<file path="src/rtl/gate3_stim_gen.sv">
// gate3_stim_gen: drives a 3-input AND cell from registers, samples its
// looped-back output on Q_IN, and counts applied vectors, output toggles
// and mismatches against the ideal AND of the applied inputs.
module gate3_stim_gen #(
  parameter int          CNT_W     = 16,
  parameter logic [15:0] LFSR_SEED = 16'hACE1
) (
  input  logic             CLK,
  input  logic             RST,
  input  logic             START,
  input  logic [1:0]       MODE,
  input  logic [CNT_W-1:0] NVEC,
  input  logic             Q_IN,
  output logic             IN1,
  output logic             IN2,
  output logic             IN3,
  output logic             BUSY,
  output logic             DONE,
  output logic [CNT_W-1:0] VEC_CNT,
  output logic [CNT_W-1:0] TOGGLE_CNT,
  output logic [CNT_W-1:0] ERR_CNT
);

  typedef enum logic [1:0] {
    S_IDLE = 2'd0,
    S_RUN  = 2'd1,
    S_FIN  = 2'd2
  } state_t;

  // An all-zero seed would lock the LFSR, so it is swapped for the default
  localparam logic [15:0]      SEED_EFF = (LFSR_SEED == 16'h0000) ? 16'hACE1 : LFSR_SEED;
  localparam logic [CNT_W-1:0] CNT_ONE  = {{(CNT_W-1){1'b0}}, 1'b1};
  localparam logic [CNT_W-1:0] CNT_MAX  = {CNT_W{1'b1}};

  state_t           state_q, state_d;
  logic [1:0]       mode_q, mode_d;
  logic [CNT_W-1:0] nvec_q, nvec_d;
  logic [CNT_W-1:0] vec_cnt_q, vec_cnt_d;
  logic [CNT_W-1:0] tog_cnt_q, tog_cnt_d;
  logic [CNT_W-1:0] err_cnt_q, err_cnt_d;
  logic             prev_q, prev_d;
  logic [15:0]      lfsr_q, lfsr_d;
  logic [2:0]       vec_q, vec_d;

  logic [15:0]      lfsr_next;
  logic [CNT_W-1:0] vec_cnt_inc;
  logic             exp_bit;

  // Fibonacci step for x^16+x^14+x^13+x^11+1, shifting toward bit 0
  assign lfsr_next = {lfsr_q[0] ^ lfsr_q[2] ^ lfsr_q[3] ^ lfsr_q[5], lfsr_q[15:1]};

  // Saturating increment shared by all counters
  function automatic logic [CNT_W-1:0] sat_inc(input logic [CNT_W-1:0] v);
    return (v == CNT_MAX) ? v : v + CNT_ONE;
  endfunction

  // Next-state, vector generation and counter updates
  always_comb begin
    state_d     = state_q;
    mode_d      = mode_q;
    nvec_d      = nvec_q;
    vec_cnt_d   = vec_cnt_q;
    tog_cnt_d   = tog_cnt_q;
    err_cnt_d   = err_cnt_q;
    prev_d      = prev_q;
    lfsr_d      = lfsr_q;
    vec_d       = vec_q;
    vec_cnt_inc = sat_inc(vec_cnt_q);
    exp_bit     = &vec_q;

    case (state_q)
      S_IDLE: begin
        vec_d = 3'b000;
        if (START) begin
          mode_d    = MODE;
          nvec_d    = NVEC;
          vec_cnt_d = '0;
          tog_cnt_d = '0;
          err_cnt_d = '0;
          prev_d    = 1'b0;
          lfsr_d    = SEED_EFF;
          if (NVEC != '0) begin
            state_d = S_RUN;
            case (MODE)
              2'd1:    vec_d = SEED_EFF[2:0];
              2'd2:    vec_d = 3'b001;
              default: vec_d = 3'b000;
            endcase
          end else begin
            state_d = S_FIN;
          end
        end
      end

      S_RUN: begin
        if (Q_IN != exp_bit) begin
          err_cnt_d = sat_inc(err_cnt_q);
        end
        if (Q_IN != prev_q) begin
          tog_cnt_d = sat_inc(tog_cnt_q);
        end
        prev_d    = Q_IN;
        vec_cnt_d = vec_cnt_inc;
        if (vec_cnt_q == nvec_q - CNT_ONE) begin
          state_d = S_FIN;
          vec_d   = 3'b000;
        end else begin
          case (mode_q)
            2'd1: begin
              lfsr_d = lfsr_next;
              vec_d  = lfsr_next[2:0];
            end
            2'd2:    vec_d = {vec_q[1:0], vec_q[2]};
            default: vec_d = vec_cnt_inc[2:0];
          endcase
        end
      end

      S_FIN: begin
        vec_d   = 3'b000;
        state_d = S_IDLE;
      end

      default: begin
        vec_d   = 3'b000;
        state_d = S_IDLE;
      end
    endcase
  end

  // State and datapath registers with asynchronous reset
  always_ff @(posedge CLK or posedge RST) begin
    if (RST) begin
      state_q   <= S_IDLE;
      mode_q    <= 2'd0;
      nvec_q    <= '0;
      vec_cnt_q <= '0;
      tog_cnt_q <= '0;
      err_cnt_q <= '0;
      prev_q    <= 1'b0;
      lfsr_q    <= LFSR_SEED;
      vec_q     <= 3'b000;
    end else begin
      state_q   <= state_d;
      mode_q    <= mode_d;
      nvec_q    <= nvec_d;
      vec_cnt_q <= vec_cnt_d;
      tog_cnt_q <= tog_cnt_d;
      err_cnt_q <= err_cnt_d;
      prev_q    <= prev_d;
      lfsr_q    <= lfsr_d;
      vec_q     <= vec_d;
    end
  end

  assign IN1        = vec_q[0];
  assign IN2        = vec_q[1];
  assign IN3        = vec_q[2];
  assign BUSY       = (state_q == S_RUN);
  assign DONE       = (state_q == S_FIN);
  assign VEC_CNT    = vec_cnt_q;
  assign TOGGLE_CNT = tog_cnt_q;
  assign ERR_CNT    = err_cnt_q;

endmodule

</file>
<file path="config.mk">
export PLATFORM = ihp-sg13g2
export DESIGN_NAME = gate3_stim_gen
export DESIGN_NICKNAME = d
export VERILOG_FILES = /design/src/rtl/gate3_stim_gen.sv
export SDC_FILE = /design/constraint.sdc
export NUM_CORES = 1
export LEC_CHECK = 0
export BUFFER_PORTS_ARGS = -buffer_cell sg13g2_buf_4
export CAP_MARGIN = 10
export CORE_MARGIN = 18
export CORE_UTILIZATION = 55
export CTS_BUF_LIST = sg13g2_buf_8
export DETAILED_ROUTE_END_ITERATION = 12
export PLACE_DENSITY = 0.83
export SYNTH_ARGS = -nofsm -noshare
export SYNTH_HDL_FRONTEND = slang
export SYNTH_SLANG_ARGS = --single-unit
</file>
<file path="constraint.sdc">
create_clock -name CLK -period 1.9 [get_ports CLK]
set_input_delay 0 -clock CLK [delete_from_list [all_inputs] [get_ports CLK]]
set_output_delay 0 -clock CLK [all_outputs]
set_load 0.01 [all_outputs]
</file>
==> flow_metrics.py, run 1 <==
metrics = {
    "critical_path": {
        "cp.arrival_ns": 1.91,
        "critPathTopFamily": "simple AND/OR/NAND/NOR gates",
        "end_kind": "register",
        "cp_max_fo": 8,
        "slowest_delay_ns": 0.25,
        "path_cells": "nor4_2, nand4_1, xnor2_1, or4_2, nor4_2, a21oi_2, buf_2, mux2_1",
        "cp_slowest_cell": "or4_2",
        "crit_path_start_kind": "register",
        "cp.required_ns": 2.01,
        "worstSetupPathType": "register to register",
        "critPathBufInv": 1,
        "crit_top_cell": "nor4_2",
    },
    "die": {
        "die_width_um": 164,
        "num_rows": 33,
        "coreArea_sq_mm": 0.0159,
        "dieArea_sq_mm": 0.0270,
        "start_util": 0.569,
        "die_h_um": 164,
        "io_pins": 75,
        "tap_cells": 0,
    },
    "outcome": {
        "status": "finished with violations",
        "violations": "fanout limit",
    },
    "detailed_routing": {
        "antenna_left": 0,
        "first_pass_iters": 4,
        "vias_per_cell": 6.43,
        "drt_wl_total_mm": 17.6,
        "num_vias": 4190,
        "wl_per_cell_um": 27.1,
        "drt_iter0_drc": 346,
        "drc_errors": 0,
    },
    "placed_design": {
        "gp_congestion": 0.518,
        "dp_hpwl_mm": 13.2,
        "io_buffers": 74,
        "post-place-cells": 604,
        "placed_area_sq_mm": 0.00993,
    },
    "synth": {
        "synth_fp_nets": 549,
        "syn_area_sq_mm": 0.00906,
        "yosysWarningCount": 1,
        "postSynthAreaPerCell_sq_um": 17.2,
        "ys_ff_latch": 88,
        "ys_types": 34,
        "synth_cells": 527,
        "synth_seq_area_share": 0.476,
    },
    "layout": {
        "num_antenna_cells": 0,
        "most-common-layout-cells": "dfrbpq_1, buf_4, nor2_1",
        "drive_gt1_frac": 0.166,
        "nets": 668,
        "synthToLayoutAreaGrowth_pct": 18.6,
        "instances_no_fill": 652,
        "layout_commonest_cell": "dfrbpq_1",
        "stdcell_area_sq_mm": 0.0107,
    },
    "timing": {
        "rsz0062_at_grt": "false",
        "relSlewSlack": 0.873,
        "maxSlewViolCount": 0,
        "max_freq_ghz": 0.554,
        "worst-slew-pin-transition_ns": 0.318,
        "drv_fanout": 1,
        "period_needed_ns": 1.81,
        "setup_viol": 0,
        "hold_violations": 0,
        "fin_crit_sh": 0.950,
        "finClkSkew_ns": 0.00331,
        "fin_setup_tns_ns": 0,
    },
    "power": {
        "clkPwrFrac": 0.178,
        "p_switching_mw": 1.57,
        "p_leak_nw": 409,
        "power_frac_seq": 0.559,
        "ir_drop_v": 0.0212,
        "power_frac_comb": 0.263,
        "internal_power_mw": 4.81,
        "p_sw_frac": 0.246,
        "powerDensity_mw_per_mm2": 594,
    },
    "cts": {
        "cts_tree": "done",
        "worstSkewPairLatency_ns": 0.23,
        "cts_sinks": 88,
        "cts_buffer_depth": 2,
        "clkSlewWorstSetupHoldPaths_ns": 0.03,
        "cts.htree.levels": 4,
        "root_buffer": "buf_8",
        "cts-buffers-inserted": 17,
    },
    "job": {
        "cap_violations": 0,
    },
    "global_route": {
        "grt_max_degree": 17,
        "grt_antenna_before_repair": 0,
        "grtUsageTotal": 0.0920,
        "grt_overflow": 0,
        "grt_pass1_wl_mm": 28.2,
        "grt_pass1_vias": 4312,
    },
    "min_path": {
        "min_path_type": "input port to register",
    },
}
power groups by stage:
| stage | combinational [mW] | sequential, mW | clock (mW) |
|---|---|---|---|
| 6_report | 1.68 | 3.57 | 1.14 |
| 5_1_grt | 1.83 | 3.63 | 1.22 |
| 4_1_cts | 1.65 | 3.56 | 1.15 |
| 3_5_place_dp | 1.61 | 3.58 | 0 |
| 3_3_place_gp | 1.54 | 3.56 | 0 |
| 2_1_floorplan | 1.31 | 3.48 | 0 |
sequential cells by signal, indices dropped and copies added, names as in the netlist:
name,cells
VEC_CNT,16
nvec_q,16
lfsr_q,16
ERR_CNT,16
mode_q,2
prev_q,1
state_q,2
vec_q,3
TOGGLE_CNT,16
worst paths after layout:
| path | start | end | slack, ns | cells past startpoint |
|---|---|---|---|---|
| worst max-delay path | nvec_q[0] | lfsr_q[13] | 0.09 | 8 |
| worst min-delay path | START | VEC_CNT[0] | 0.05 | 4 |
| worst max register to register | nvec_q[0] | lfsr_q[13] | 0.09 | 8 |
| worst min register to register | TOGGLE_CNT[15] | TOGGLE_CNT[15] | 0.30 | 2 |
| max in group asynchronous | RST | lfsr_q[0] | 1.16 | 5 |
| min in group asynchronous | RST | lfsr_q[8] | 0.21 | 3 |
cell usage after synthesis:
| cell type | n | area share |
|---|---|---|
| dfrbpq_1 | 88 | 0.48 |
| nor2_1 | 55 | 0.044 |
| o21ai_1 | 51 | 0.051 |
| mux2_1 | 45 | 0.090 |
| nand2_1 | 30 | 0.024 |
| a21oi_1 | 28 | 0.028 |
| nand3_1 | 26 | 0.026 |
| buf_1 | 23 | 0.018 |
| inv_1 | 21 | 0.013 |
| and2_1 | 20 | 0.020 |
| xnor2_1 | 20 | 0.032 |
| xor2_1 | 15 | 0.024 |
| nand4_1 | 13 | 0.016 |
| nand2b_1 | 10 | 0.010 |
| nor4_1 | 10 | 0.012 |
| and3_1 | 8 | 0.011 |
| buf_8 | 8 | 0.021 |
| a21o_1 | 7 | 0.0098 |
| and4_1 | 7 | 0.011 |
| nor2b_1 | 7 | 0.0070 |
| buf_2 | 6 | 0.0060 |
| nor3_1 | 6 | 0.0060 |
| nand3b_1 | 5 | 0.0070 |
| a221oi_1 | 4 | 0.0064 |
| buf_16 | 2 | 0.010 |
| buf_4 | 2 | 0.0032 |
| nor2_2 | 2 | 0.0024 |
| nor4_2 | 2 | 0.0048 |
| a21oi_2 | 1 | 0.0016 |
| and4_2 | 1 | 0.0018 |
| mux2_2 | 1 | 0.0022 |
| nor3_2 | 1 | 0.0018 |
| or2_1 | 1 | 0.0010 |
| or4_2 | 1 | 0.0018 |
area by class of cell:
cell class | instances | area, sq um
Multi-Input combinational cell | 377 | 4120
Clock inverter | 8 | 43.5
Inverter | 21 | 114
Fill cell | 728 | 5180
Sequential cell | 88 | 4310
Timing Repair Buffer | 141 | 1750
Clock buffer | 17 | 401
metrics by stage:
stage	worst slack, ns	power (mW)	hold WS (ns)	utilization
2_1_floorplan	0.171	4.79	0.0956	-
3_3_place_gp	0.0228	5.10	0.170	0.624
3_5_place_dp	0.0209	5.19	0.178	0.624
4_1_cts	0.0239	6.36	0.0322	0.671
5_1_grt	0.0121	6.68	0.0394	0.675
6_report	0.0948	6.38	0.0470	0.675
worst register-to-register path: stages (launching register included):
cell and delay [ns]:
dfrbpq_1 0.22, nor4_2 0.23, nand4_1 0.22, xnor2_1 0.15, or4_2 0.25, nor4_2 0.20, a21oi_2 0.10, buf_2 0.14
mux2_1 0.16
cells by family (layout without fill, tap and decap cells):
kind of cell | count (synthesis) | in the layout | share of synthesized area
compound gates | 91 | 91 | 0.0969
xor+xnor | 35 | 35 | 0.0561
buf+inv | 62 | 187 | 0.0711
flops | 88 | 88 | 0.476
mux | 46 | 46 | 0.0923
simple gates | 205 | 205 | 0.208
metal layers:
layer	vias to the layer above	track usage	wire length (um)
Metal5	-	0	0
Metal4	0	0.00955	969
Metal3	153	0.137	7550
Metal2	1909	0.234	9130
Metal1	2128	-	-
timing repair:
action	CTS	global route
gates resized for setup	0	5
endpoints found under the hold margin	19	0
setup buffers	0	4
setup endpoints to repair	0	35
hold buffers	19	0
(Power assumes the default switching activity.)
==> run 2, diff against run 1 <==
==> constraint.sdc (replaced) <==
create_clock -name CLK -period 1.9 [get_ports CLK]
set_input_delay 0.095 -clock CLK [delete_from_list [all_inputs] [get_ports CLK]]
set_output_delay 0.095 -clock CLK [all_outputs]
set_load 0.01 [all_outputs]
==> flow_metrics.py, run 2 (synthesized netlist as in run 1, its figures left out) <==
metrics = {
    "timing": {
        "finClkSkew_ns": 0.0112,
        "drv_fanout": 1,
        "period_needed_ns": 1.73,
        "setup_viol": 0,
        "worst-slew-pin-transition_ns": 0.377,
        "max_freq_ghz": 0.578,
        "relSlewSlack": 0.850,
        "postLayoutSetupSlackWorst_ns": 0.170,
        "fin_crit_sh": 0.910,
        "hold_violations": 0,
        "rsz0062_at_grt": "false",
        "maxSlewViolCount": 0,
        "fin_setup_tns_ns": 0,
    },
    "critical_path": {
        "cp.arrival_ns": 1.84,
        "worstSetupPathType": "register to register",
        "crit_start": "nvec_q[1]",
        "crit_path_start_kind": "register",
        "end_kind": "register",
        "r2r_cells": 9,
        "setup.worst_path.end": "lfsr_q[0]",
        "timing.rr.start": "nvec_q[1]",
        "reg2reg_slack_ns": 0.17,
        "timing.rr.end": "lfsr_q[0]",
        "cp.required_ns": 2.01,
        "cp_max_fo": 8,
    },
    "global_route": {
        "grt_antenna_before_repair": 0,
        "grtUsageTotal": 0.0889,
        "grt_overflow": 0,
        "grt_max_degree": 17,
        "grt_pass1_vias": 4098,
        "grt_pass1_wl_mm": 27.1,
    },
    "job": {
        "cap_violations": 0,
    },
    "detailed_routing": {
        "drt_iter0_drc": 306,
        "vias_per_cell": 6.45,
        "first_pass_iters": 4,
        "wl_per_cell_um": 27.5,
        "drc_errors": 0,
        "num_vias": 4080,
        "drt_wl_total_mm": 17.4,
        "antenna_left": 0,
    },
    "layout": {
        "stdcell_area_sq_mm": 0.0104,
        "most-common-layout-cells": "dfrbpq_1, buf_4, nor2_1",
        "nets": 649,
        "synthToLayoutAreaGrowth_pct": 15.0,
        "layout_commonest_cell": "dfrbpq_1",
        "num_antenna_cells": 0,
        "final_util": 0.654,
        "drive_gt1_frac": 0.169,
    },
    "cts": {
        "clkSlewWorstSetupHoldPaths_ns": 0.03,
        "cts_hold_buf": 0,
        "cts.htree.levels": 4,
        "cts_tree": "done",
        "cts_sinks": 88,
        "root_buffer": "buf_8",
        "cts-buffers-inserted": 17,
        "cts_buffer_depth": 2,
        "worstSkewPairLatency_ns": 0.23,
    },
    "die": {
        "num_rows": 33,
        "die_h_um": 164,
        "start_util": 0.569,
        "coreArea_sq_mm": 0.0159,
        "die_width_um": 164,
        "io_pins": 75,
        "tap_cells": 0,
        "dieArea_sq_mm": 0.0270,
    },
    "power": {
        "ir_drop_v": 0.00617,
        "powerDensity_mw_per_mm2": 609,
        "total_power_mw": 6.34,
        "p_leak_nw": 425,
    },
    "min_path": {
        "min_path_type": "input port to register",
    },
    "placed_design": {
        "dp_hpwl_mm": 13.3,
        "place_ws_ns": 0.00688,
        "placed_area_sq_mm": 0.00993,
        "gp_congestion": 0.517,
        "io_buffers": 74,
    },
    "outcome": {
        "violations": "fanout limit",
        "status": "finished with violations",
    },
}
-- run 2: changes by cell type in the layout (fill, tap and decap cells not counted), sizes merged --
cell | before | now
dlygate4sd3 | 19 | 0
-- run 2: worst min path at each step --
stage,end,start,slack (ns),cells after the start
6_report,nvec_q[7],NVEC[7],0.03,3
5_1_grt,nvec_q[14],NVEC[14],0.02,2
4_1_cts,nvec_q[7],NVEC[7],0.02,3
3_5_place_dp,nvec_q[7],NVEC[7],0.27,3
3_3_place_gp,nvec_q[7],NVEC[7],0.26,3
2_1_floorplan,nvec_q[0],NVEC[0],0.19,2
-- run 2: area by class of cell --
class	instances	area [sq um]
inverter	21	114
clock buffer	17	401
multi-input combinational	377	4120
clock inverter	8	43.5
fill	729	5500
timing repair buffer	122	1440
sequential	88	4310
-- run 2: repair_timing --
action | 4_1_cts | 5_1_grt
setup endpoints to repair | 1 | 26
setup buffers | 0 | 3
pin swaps | 0 | 3
gates resized for setup | 1 | 4
-- run 2: worst max-delay path: stages (launching register included) --
cell and delay (ns):
dfrbpq_1 0.25, nor4_2 0.18, buf_2 0.17, and3_1 0.15, mux2_1 0.10, a21oi_1 0.08, nor4_2 0.24, a21oi_2 0.12
buf_2 0.15, mux2_1 0.17
-- run 2: per-stage QoR --
stage / hold WS (ns) / std cells
floorplan: 0.191 / 527
global placement: 0.262 / 605
detailed placement: 0.267 / 605
CTS: 0.0214 / 630
global route: 0.0213 / 633
finish: 0.0323 / 633
-- run 2: power by group --
| group | total, mW | internal, mW | switching (mW) |
|---|---|---|---|
| clock | 1.15 | 0.664 | 0.484 |
| combinational | 1.62 | 0.912 | 0.709 |
| sequential | 3.57 | 3.21 | 0.362 |
| total | 6.34 | 4.79 | 1.56 |
-- run 2: per-layer routing --
| metal | share of wire | wire length [um] | global-route usage |
|---|---|---|---|
| Metal2 | 0.52 | 9000 | 0.224 |
| Metal3 | 0.44 | 7670 | 0.139 |
| Metal4 | 0.041 | 711 | 0.00273 |
| Metal5 | 0 | 0 | 0 |
==> run 3, diff against run 2 <==
- CORE_UTILIZATION: 55 -> 53
- PLACE_DENSITY: 0.83 -> 0.84
- clock period: 1.9 -> 1.4 ns (I/O delays scaled with it)
==> flow_metrics.py, run 3 (synthesized netlist as in run 1, its figures left out) <==
metrics = {
    "outcome": {
        "status": "finished with violations",
        "violations": "fanout limit, setup timing",
    },
    "critical_path": {
        "crit_top_cell": "nor4_2",
        "crit_path_start_kind": "register",
        "cp.depth": 9,
        "path_cells": "nor4_2, buf_2, nand4_1, xnor2_1, or4_2, nor4_2, a21oi_2, buf_8, mux2_1",
        "slowest_delay_ns": 0.22,
        "cp.arrival_ns": 1.78,
        "worstSetupPathType": "register to register",
        "end_kind": "register",
        "reg2reg_slack_ns": -0.28,
        "cp_slowest_cell": "or4_2",
        "critPathBufInv": 2,
        "timing.rr.end": "lfsr_q[8]",
        "timing.rr.start": "nvec_q[0]",
        "critPathTopFamily": "simple AND/OR/NAND/NOR gates",
        "cp.required_ns": 1.51,
        "crit_start": "nvec_q[0]",
        "cp_max_fo": 7,
        "r2r_cells": 9,
    },
    "timing": {
        "rsz0062_at_grt": "true",
        "finClkSkew_ns": 0.0169,
        "postLayoutSetupSlackWorst_ns": -0.276,
        "worst-slew-pin-transition_ns": 0.264,
        "drv_fanout": 1,
        "fin_crit_sh": 1.20,
        "maxSlewViolCount": 0,
        "hold_violations": 0,
        "max_freq_ghz": 0.597,
        "setup_viol": 25,
        "relSlewSlack": 0.895,
        "period_needed_ns": 1.68,
    },
    "layout": {
        "n_fill_cell": 757,
        "instances_no_fill": 728,
        "synthToLayoutAreaGrowth_pct": 24.8,
        "num_antenna_cells": 0,
        "drive_gt1_frac": 0.198,
        "stdcell_area_sq_mm": 0.0113,
        "nets": 737,
        "layout_commonest_cell": "buf_1",
        "most-common-layout-cells": "buf_1, dfrbpq_1, buf_4",
    },
    "placed_design": {
        "post-place-cells": 680,
        "placed_area_sq_mm": 0.0106,
        "io_buffers": 74,
        "dp_hpwl_mm": 14.1,
        "gp_congestion": 0.527,
    },
    "detailed_routing": {
        "wl_per_cell_um": 25.2,
        "dr_wl_metal4_um": 788,
        "antenna_left": 0,
        "num_vias": 4492,
        "first_pass_iters": 4,
        "drt_iter0_drc": 351,
        "vias_per_cell": 6.17,
        "wl_metal2_mm": 9.58,
        "drt_wl_total_mm": 18.4,
        "metal3_wirelength_mm": 7.99,
        "drc_errors": 0,
    },
    "power": {
        "ir_drop_v": 0.00850,
        "p_leak_nw": 426,
        "powerDensity_mw_per_mm2": 804,
    },
    "cts": {
        "cts-buffers-inserted": 17,
        "cts.htree.levels": 4,
        "cts_buffer_depth": 2,
        "root_buffer": "buf_8",
        "worstSkewPairLatency_ns": 0.24,
        "cts_tree": "done",
        "cts_sinks": 88,
        "cts_hold_buf": 0,
        "clkSlewWorstSetupHoldPaths_ns": 0.03,
    },
    "die": {
        "coreArea_sq_mm": 0.0167,
        "die_h_um": 167,
        "start_util": 0.542,
        "io_pins": 75,
        "die_width_um": 167,
        "num_rows": 34,
        "dieArea_sq_mm": 0.0278,
        "tap_cells": 0,
    },
    "min_path": {
        "hold_depth": 3,
        "min_path_type": "input port to register",
        "hp-start": "NVEC[7]",
        "min_to": "nvec_q[7]",
    },
    "global_route": {
        "grtUsageTotal": 0.0893,
        "grt_overflow": 0,
        "grt_pass1_vias": 4413,
        "grt_antenna_before_repair": 0,
        "grt_max_degree": 17,
        "grt_pass1_wl_mm": 28.9,
    },
    "job": {
        "cap_violations": 0,
    },
}
## run 3: changes by cell type in the layout (fill, tap and decap cells not counted), moves of 5 or more
cell / change
buf_2: +11
dfrbpq_2: +7
buf_8: +5
dfrbpq_1: -7
buf_1: +71
inv_1: +6
## run 3: layout make-up
class,instances,area [sq um],area share
inverter,21,116,0.0103
clock inverter,15,81.6,0.00722
clock buffer,17,401,0.0355
multi-input combinational,377,4170,0.369
timing repair buffer,210,2220,0.196
sequential,88,4320,0.382
## run 3: worst max-delay path by stage
stage / to / slack (ns)
global route: lfsr_q[8] / -0.38
floorplan: lfsr_q[1] / -0.23
global placement: lfsr_q[15] / -0.20
CTS: lfsr_q[3] / -0.24
finish: lfsr_q[8] / -0.28
detailed placement: lfsr_q[0] / -0.28
## run 3: stage by stage
step	total power, mW	TNS [ns]	setup slack, ns	util	hold slack (ns)
after floorplan	6.53	-3.40	-0.226	-	0.166
after global placement	7.20	-3.73	-0.201	0.632	0.241
after detailed placement	7.32	-5.38	-0.280	0.632	0.247
after CTS	9.00	-4.49	-0.242	0.666	0.00400
after global routing	9.52	-8.23	-0.376	0.676	0.0136
final	9.09	-5.23	-0.276	0.676	0.0169
## run 3: per-layer routing
layer / global-route usage / share of wire
Metal2: 0.231 / 0.52
Metal3: 0.135 / 0.44
Metal4: 0.00375 / 0.043
Metal5: 0 / 0
## run 3: what timing repair did
action	4_1_cts	5_1_grt
cloned	0	0
pin swaps	5	16
resized for setup	6	24
setup endpoints to repair	31	62
setup buffers	7	11
## run 3: report_power, final
part / total (mW) / switching [mW] / internal (mW)
Clock: 1.61 / 0.693 / 0.917
Combinational: 2.81 / 1.27 / 1.54
Sequential: 4.67 / 0.301 / 4.37
Total: 9.09 / 2.26 / 6.83
## run 3: worst reg2reg max path, delay by kind of cell, from the launching register on
| kind | cells | stage delay [ns] |
|---|---|---|
| buffers and inverters | 2 | 0.26 |
| xor gates and xnor gates | 1 | 0.11 |
| and+or+nand+nor | 4 | 0.73 |
| DFF | 1 | 0.19 |
| AOI/OAI and AO/OA | 1 | 0.15 |
| muxes | 1 | 0.13 |
